[config.mk]
export PLATFORM = ihp-sg13g2
export DESIGN_NAME = down_counter_cascade
export DESIGN_NICKNAME = d
export VERILOG_FILES = /design/src/rtl/down_counter_cascade_pkg.sv /design/src/rtl/down_slice_4.sv /design/src/rtl/down_counter_cascade.sv
export SDC_FILE = /design/constraint.sdc
export NUM_CORES = 1
export LEC_CHECK = 0
export ABC_AREA = 1
export BUFFER_PORTS_ARGS = -buffer_cell sg13g2_buf_2
export CAP_MARGIN = 20
export CORE_AREA = 18 18 81 84
export DETAILED_ROUTE_END_ITERATION = 8
export DIE_AREA = 0 0 99 102
export GPL_TIMING_DRIVEN = 0
export SETUP_SLACK_MARGIN = 0.3
export SLEW_MARGIN = 10
export SYNTH_ARGS = -nofsm -noshare
export SYNTH_HDL_FRONTEND = slang
export SYNTH_SLANG_ARGS = --single-unit
export TNS_END_PERCENT = 100
[constraint.sdc]
create_clock -name clk -period 0.9 [get_ports clk]
set_input_delay 0.27 -clock clk [delete_from_list [all_inputs] [get_ports clk]]
set_output_delay 0.27 -clock clk [all_outputs]
set_load 0.01 [all_outputs]
[src/rtl/down_counter_cascade_pkg.sv]
// Shared definitions for the cascaded 74xx-style counters: slice width and
// the load/count/hold priority encoding.
package down_counter_cascade_pkg;

  localparam int SLICE_W = 4;

  typedef enum logic [1:0] {
    OP_HOLD  = 2'd0,
    OP_COUNT = 2'd1,
    OP_LOAD  = 2'd2
  } cnt_op_e;

  // Load beats counting; counting needs both parallel and trickle enables.
  function automatic cnt_op_e decode_op(input logic load_n, input logic enp, input logic ent);
    cnt_op_e op;
    if (!load_n) begin
      op = OP_LOAD;
    end else if (enp && ent) begin
      op = OP_COUNT;
    end else begin
      op = OP_HOLD;
    end
    return op;
  endfunction

endpackage

[src/rtl/down_slice_4.sv]
// One 4-bit presettable down-counter slice; decrements only when enabled and
// every lower slice is at zero (borrow lookahead).
module down_slice_4
  import down_counter_cascade_pkg::*;
(
  input  logic               clk,
  input  logic               rst,
  input  logic               load,
  input  logic               en,
  input  logic               borrow_in,
  input  logic [SLICE_W-1:0] P,
  output logic [SLICE_W-1:0] Q,
  output logic               zero
);

  // Slice count register: load has priority over a borrowed decrement.
  always_ff @(posedge clk or posedge rst) begin
    if (rst) begin
      Q <= 4'h0;
    end else if (load) begin
      Q <= P;
    end else if (en && borrow_in) begin
      Q <= Q - 4'h1;
    end else begin
      Q <= Q;
    end
  end

  assign zero = (Q == 4'h0);

endmodule

[src/rtl/down_counter_cascade.sv]
// Presettable W-bit down counter built from SLICES cascaded 4-bit slices.
// Define DOWN_COUNTER_AUTORELOAD_EN to reload P on a decrement from zero.
module down_counter_cascade
  import down_counter_cascade_pkg::*;
#(
  parameter int SLICES = 2
) (
  input  logic                  clk,
  input  logic                  rst,
  input  logic                  load_n,
  input  logic                  enp,
  input  logic                  ent,
  input  logic [SLICES*4-1:0]   P,
  output logic [SLICES*4-1:0]   Q,
  output logic                  bo
);

  localparam int W = SLICES * SLICE_W;

  cnt_op_e           op_s;
  logic [SLICES:0]   borrow_s;
  logic [SLICES-1:0] zero_s;
  logic              all_zero_s;
  logic              reload_s;
  logic              slice_load_s;
  logic              slice_en_s;
  logic              q_is_one_s;

  assign op_s        = decode_op(load_n, enp, ent);
  assign borrow_s[0] = 1'b1;
  assign all_zero_s  = borrow_s[SLICES];
  assign q_is_one_s  = (Q == W'(1));

`ifdef DOWN_COUNTER_AUTORELOAD_EN
  assign reload_s = (op_s == OP_COUNT) && all_zero_s;
`else
  assign reload_s = 1'b0;
`endif

  assign slice_load_s = (op_s == OP_LOAD) || reload_s;
  assign slice_en_s   = (op_s == OP_COUNT) && !reload_s;

  for (genvar i = 0; i < SLICES; i++) begin : g_slice
    down_slice_4 u_slice (
      .clk       (clk),
      .rst       (rst),
      .load      (slice_load_s),
      .en        (slice_en_s),
      .borrow_in (borrow_s[i]),
      .P         (P[i*SLICE_W +: SLICE_W]),
      .Q         (Q[i*SLICE_W +: SLICE_W]),
      .zero      (zero_s[i])
    );
    assign borrow_s[i+1] = borrow_s[i] && zero_s[i];
  end

  // Borrow-out flag: set only by counting 1 -> 0, never by loading zero.
  always_ff @(posedge clk or posedge rst) begin
    if (rst) begin
      bo <= 1'b0;
    end else begin
      case (op_s)
        OP_LOAD:  bo <= 1'b0;
        OP_COUNT: bo <= q_is_one_s;
        OP_HOLD:  bo <= bo;
        default:  bo <= 1'b0;
      endcase
    end
  end

endmodule

==> out/results.txt, run 1 <==
Status - complete, no violations
Synth warnings - 1
CP Cell Sequence - nor2_2 > nand3_1 > nand2_2 > nand2_2 > inv_4 > nand2_2 > nand2_2
Int Power - 1.007 mW
Wl on Metal2 - 1212 um
Rows - 17
Worst-path maximum fanout - 6
Final Max Slew Viols - 0
Fill cells - 259
Via count - 607
CTS tree - built
Placed cell areas - 0.001266 mm2
Hold Path Stages - 3
TAP cells - 0
Reg2reg end - g_slice[1].u_slice.Q[3]
Most common cell after layout, fill and taps aside - buf_2
Reg clk slew, reported paths - 0.06 ns
Post-route minimum period - 0.8161 ns
Chip Width - 99 um
Final period utilization - 90.68%
Finished Layout Cells - 120
Metal4 Use GR - 0%
Die ar. - 0.01010 mm2
Seq pwr share - 52.2%
Clk buf depth - 2
Netlist Area Pre-Place - 0.001031 mm2
RR Startpoint - g_slice[0].u_slice.Q[0]
Mapped Nets - 87
Ys flop type - dfrbpq_1
Comb power frac - 36.2%
Worst Max-Slew Pin Slew - 0.1251 ns
Clock sink count - 9
Number of global-route vias before repair - 652
Pin count of the biggest net entering global routing - 9
First-pass GRT wire length - 4111 um
Synth top area cells - dfrbpq_1 43%, nand2_1 9.2%, o21ai_1 7.0%
Clock root cell - buf_2
Die span in y - 102 um
GR Util Metal2 - 8.557%
Drt via density - 5.058
Aggregate global routing overflow - 0
CTS Buf Count - 3
H-Tree Depth - 1
Metal4 WL post-DR - 99 um
Fin. Hold Viols - 0
Max_cap viols - 0
Number of synthesized register bits - 9
Worst Setup End Kind - flop
Worst Skew - 0.005887 ns
Count of final setup violators - 0
Crit path to - g_slice[1].u_slice.Q[3]
Reg2Reg Setup Slack - 0.08 ns
Core Footprint - 0.004010 mm2
Post-synth top area cell - dfrbpq_1
Critical Path Most Common Cell - nand2_2
Initial antenna violation count - 0
Post-Synthesis Cells - 74
HPWL Detailed - 1842 um
Metal3 Track Usage GR - 6.466%
Crit path DAT - 0.87 ns
CP bufs+invs - 1
Critical path origin - g_slice[0].u_slice.Q[0]
Drt total wl - 2482 um
Skew-Pair Late Insertion Delay - 0.16 ns
Net Sw Power - 333.4 uW
Critical Path Start Type - flop
Sw frac - 24.88%
Residual DRC - 0
Max_slew headroom - 95.01%
Levels on crit path - 7
Required @ worst endpoint - 0.95 ns
P_leak - 159.5 nW
Maximum vdd drop - 7.747 mV
NumNets Final - 134
Slowest-stage cell, CP - dfrbpq_2
Drt first-iter violations - 32
Starting Density - 25.70%
Top cell type's share of synthesized area - 42.78%
Slowest Stage Delay on Critical Path - 0.20 ns
PwrDens - 793.3 mW/mm2
Detail Route Antenna Nets - 0
# diodes - 0
Most frequent cells in the layout - 19 x buf_2, 15 x buf_1, 12 x nand2_1
Crit path kind - reg -> reg
RePlAce Congestion - 0.4596
Sequential share of the synthesized area - 42.78%
Clk pwr share - 11.6%
P&R area growth vs syn - 63.91%
Hold crit path type - in -> reg
Post-layout util - 42.13%
Pins over their fanout limit - 0
Placed Instances - 97
FF-to-FF path depth - 7
FMAX - 1225 MHz
RSZ-0062 raised after global routing - true
GRT Util Overall - 3.713%
GRT Max-Usage Layer - Metal2
IO Pins - 22
Input/output buffers - 20
Synth cell types - 20
CP top delay family - simple AND/OR/NAND/NOR gates
Hold Buf Count CTS - 0
Metal3 wire length - 1170 um
Drt wl/cell - 20.68 um
Fin area - 0.001689 mm2
Fraction of layout cells with a size suffix above 1 - 49.17%
First-pass DRT Iterations - 4
Mapped Avg Cell Area - 13.93 um2
-- registers in the layout, summed over array words and instances, names as in the netlist --
signal and count:
g_slice.u_slice.Q 8, bo 1
-- tightest hold or removal path: cells and delay by family --
family	cells	cell delay, ns
AO/OA/AOI/OAI	1	0.04
AND/OR/NAND/NOR	1	0.03
buffers and inverters	1	0.06
-- final cells by class --
type                       instances  area [um2]  area share [%]
buffer                             2       68.95           4.082
inverter                          12       94.35           5.585
sequential                         9       453.6           26.85
clock buffer                       3       27.22           1.611
clock inverter                     1       5.443          0.3222
timing repair buffer              42       535.2           31.69
multi-input combinational         51       504.4           29.86
-- per-layer routing --
metal,vias up,share of wire [%]
Metal2,257,49
Metal4,0,4.0
Metal5,-,0
Metal1,333,-
Metal3,17,47
-- power groups by stage --
stage / clock, mW / combinational [mW] / sequential (mW)
after floorplan: 0 / 0.173 / 0.692
after global placement: 0 / 0.285 / 0.683
after detailed placement: 0 / 0.297 / 0.683
after CTS: 0.163 / 0.395 / 0.685
after global routing: 0.187 / 0.532 / 0.705
final: 0.156 / 0.485 / 0.699
-- synth_stat cells (2+ instances only) --
cell type / number
dfrbpq_1: 9
o21ai_1: 8
nor2_1: 3
nand2_2: 6
nand3_1: 4
nand2_1: 13
a21oi_1: 4
xnor2_1: 4
inv_2: 2
inv_1: 9
nor2_2: 3
-- how the worst min path moves through the flow --
stage / startpoint / to / slack [ns]
after detailed placement: bo / bo / 0.29
after CTS: P[0] / g_slice[0].u_slice.Q[0] / 0.28
after global placement: bo / bo / 0.29
final: P[0] / g_slice[0].u_slice.Q[0] / 0.28
after global routing: P[0] / g_slice[0].u_slice.Q[0] / 0.27
after floorplan: bo / bo / 0.30
-- metrics by stage --
step           setup TNS [ns]  hold WS (ns)  setup slack (ns)  total power [mW]
2_1_floorplan               0        0.3015            0.1149            0.8647
4_1_cts                     0        0.2755           0.08268             1.243
3_3_place_gp                0        0.2916           0.04394            0.9682
5_1_grt                     0        0.2711          0.007052             1.424
6_report                    0        0.2808           0.08392             1.340
3_5_place_dp           -1.908        0.2931           -0.2502            0.9800
-- logic make-up (layout without fill, tap and decap cells) --
group	count (synthesis)	after routing	synth area share [%]
and+or+nand+nor	33	33	28.17
buffers and inverters	14	60	10.39
DFF	9	9	42.78
xor gates and xnor gates	4	4	5.634
AOI/OAI and AO/OA	14	14	13.02
-- timing repair --
| item | CTS | global route |
|---|---|---|
| setup buffers | 14 | 5 |
| pin swaps | 7 | 6 |
| gates resized for setup | 21 | 14 |
| setup endpoints to repair | 26 | 18 |
(Power assumes the default switching activity.)
==> inputs of run 2 (changes only) <==
CTS_CLUSTER_SIZE = 4   (was not set)
RECOVER_POWER = 50   (was not set)
SYNTH_HIERARCHICAL = 1   (was not set)
==> out/results.txt, run 2 <==
Clk buf depth - 2 (unchanged)
Clock sink count - 9 (unchanged)
First-pass DRT Iterations - 4 (unchanged)
Crit path kind - reg -> reg (unchanged)
Detail Route Antenna Nets - 0 (unchanged)
Final period utilization - 93.11% (was 90.68%)
Initial antenna violation count - 0 (unchanged)
Crit path DAT - 0.89 ns (was 0.87 ns)
Most frequent cells in the layout - 24 x buf_1, 22 x nand2_1, 18 x buf_2 (was 19 x buf_2, 15 x buf_1, 12 x nand2_1)
Max_cap viols - 0 (unchanged)
Starting Density - 25.02% (was 25.70%)
Input/output buffers - 21 (was 20)
PwrDens - 642.0 mW/mm2 (was 793.3 mW/mm2)
Metal4 WL post-DR - 172 um (was 99 um)
CP top delay family - simple AND/OR/NAND/NOR gates (unchanged)
Fraction of layout cells with a size suffix above 1 - 35.66% (was 49.17%)
TAP cells - 0 (unchanged)
GRT Util Overall - 3.755% (was 3.713%)
Synth warnings - 5 (was 1)
H-Tree Depth - 1 (unchanged)
FF+latch area - 453.6 um2 (unchanged)
Chip Width - 99 um (unchanged)
Residual DRC - 0 (unchanged)
Hold Path Stages - 3 (unchanged)
Reg clk slew, reported paths - 0.06 ns (about the same)
CP bufs+invs - 1 (unchanged)
P_leak - 160.0 nW (was 159.5 nW)
P&R area growth vs syn - 57.50% (was 63.91%)
Drt total wl - 2596 um (was 2482 um)
Die span in y - 102 um (unchanged)
Placed Instances - 102 (was 97)
Maximum vdd drop - 11.42 mV (was 7.747 mV)
# diodes - 0 (unchanged)
Post-route minimum period - 0.8380 ns (was 0.8161 ns)
Metal3 wire length - 993 um (was 1170 um)
Post-Synthesis Cells - 78 (was 74)
Worst Max-Slew Pin Slew - 0.1904 ns (was 0.1251 ns)
Levels on crit path - 7 (unchanged)
Wl on Metal2 - 1431 um (was 1212 um)
Most common cell after layout, fill and taps aside - buf_1 (was buf_2)
Finished Layout Cells - 129 (was 120)
Critical Path Start Type - flop (unchanged)
CTS tree - built (unchanged)
RSZ-0062 raised after global routing - true (unchanged)
Required @ worst endpoint - 0.95 ns (about the same)
Hold crit path type - in -> reg (unchanged)
Mapped Avg Cell Area - 12.86 um2 (was 13.93 um2)
CTS Buf Count - 3 (unchanged)
Reg2Reg Setup Slack - 0.06 ns (was 0.08 ns)
Hold-critical path endpoint - g_slice[1].u_slice/Q[0] (was g_slice[0].u_slice.Q[0])
Pin count of the biggest net entering global routing - 9 (unchanged)
Status - complete, no violations (unchanged)
Drt first-iter violations - 35 (was 32)
Worst-path maximum fanout - 4 (was 6)
Final Max Slew Viols - 0 (unchanged)
Die ar. - 0.01010 mm2 (unchanged)
Largest registers - g_slice.u_slice/Q x8, bo x1 (was g_slice.u_slice.Q x8, bo x1)
Slowest-stage cell, CP - dfrbpq_2 (unchanged)
Reg2reg end - g_slice[1].u_slice/Q[0] (was g_slice[1].u_slice.Q[3])
IO Pins - 22 (unchanged)
Rows - 17 (unchanged)
Via count - 661 (was 607)
Hold Crit Start - P[4] (was P[0])
Top reg by flops - g_slice.u_slice/Q (was g_slice.u_slice.Q)
CP Cell Sequence - nor2_2 > nand3_1 > inv_2 > nand2_2 > nor2_2 > nand2b_1 > nand3_1 (was nor2_2 > nand3_1 > nand2_2 > nand2_2 > inv_4 > nand2_2 > nand2_2)
Multi-input gate area - 515.3 um2 (was 504.4 um2)
RePlAce Congestion - 0.4560 (was 0.4596)
Total Power - 1.015 mW (was 1.340 mW)
Drt wl/cell - 20.12 um (was 20.68 um)
Setup TNS - 0 ns (unchanged)
Count of final setup violators - 0 (unchanged)
Pins over their fanout limit - 0 (unchanged)
Slowest Stage Delay on Critical Path - 0.21 ns (was 0.20 ns)
Fin. Hold Viols - 0 (unchanged)
HPWL Detailed - 1807 um (was 1842 um)
Netlist Area Pre-Place - 0.001003 mm2 (was 0.001031 mm2)
Post-layout util - 39.41% (was 42.13%)
Max_slew headroom - 92.41% (was 95.01%)
FF-to-FF path depth - 7 (unchanged)
RR Startpoint - g_slice[0].u_slice/Q[1] (was g_slice[0].u_slice.Q[0])
Worst Setup End Kind - flop (unchanged)
Core Footprint - 0.004010 mm2 (unchanged)
First-pass GRT wire length - 4111 um (unchanged)
Clock root cell - buf_2 (unchanged)
Fill cells - 274 (was 259)
Aggregate global routing overflow - 0 (unchanged)
Largest register FFs - 8 (unchanged)
Number of global-route vias before repair - 668 (was 652)
Drt via density - 5.124 (was 5.058)
Worst Skew - 0.005958 ns (was 0.005887 ns)
FMAX - 1193 MHz (was 1225 MHz)
Skew-Pair Late Insertion Delay - 0.16 ns (about the same)
NumNets Final - 143 (was 134)
==> run 2: worst max-delay path by stage <==
stage / end / startpoint / slack, ns
after detailed placement: g_slice[0].u_slice/Q[3] / load_n / -0.06
after CTS: g_slice[1].u_slice/Q[0] / g_slice[0].u_slice/Q[0] / 0.08
after floorplan: g_slice[0].u_slice/Q[0] / load_n / 0.09
final: g_slice[1].u_slice/Q[0] / g_slice[0].u_slice/Q[1] / 0.06
after global routing: g_slice[1].u_slice/Q[0] / g_slice[0].u_slice/Q[1] / -0.03
after global placement: g_slice[0].u_slice/Q[3] / load_n / -0.06
==> run 2: cell type report <==
cell class | count | share of cell area, %
sequential | 9 | 28.70
clock buffer | 3 | 1.722
tie | 2 | 0.9185
inverter | 11 | 4.248
clock inverter | 1 | 0.3444
timing repair buffer | 46 | 31.46
multi-input combinational | 57 | 32.61
==> run 2: timing repair <==
item	in CTS	in global routing
setup endpoints to repair	18	18
pin swaps	8	6
setup buffers	18	5
hold buffers	0	0
cloned	0	0
resized for setup	10	10
==> run 2: worst min-delay path, stage by stage <==
cell	delay, ns
buf_2	0.06
nand2_1	0.03
nand3_1	0.07
==> run 2: per-stage QoR <==
step	worst slack [ns]	instance area, um2	hold slack, ns
2_1_floorplan	0.09272	1023	0.3003
3_3_place_gp	-0.06283	1214	0.2893
3_5_place_dp	-0.06484	1228	0.3011
4_1_cts	0.08100	1464	0.2872
5_1_grt	-0.03334	1580	0.2976
6_report	0.06204	1580	0.2975
==> run 2: power breakdown <==
group	internal (mW)	total, mW	switching, mW
combinational	0.137	0.244	0.108
clock	0.0698	0.166	0.0959
sequential	0.582	0.604	0.0228
==> run 2: routing by layer <==
layer   global-route usage [%]  vias up  share of wire [%]
Metal1                       -      355                  -
Metal2                   9.967      273                 55
Metal3                   5.091       33                 38
Metal4                  0.5172        0                6.6
Metal5                       0        -                  0
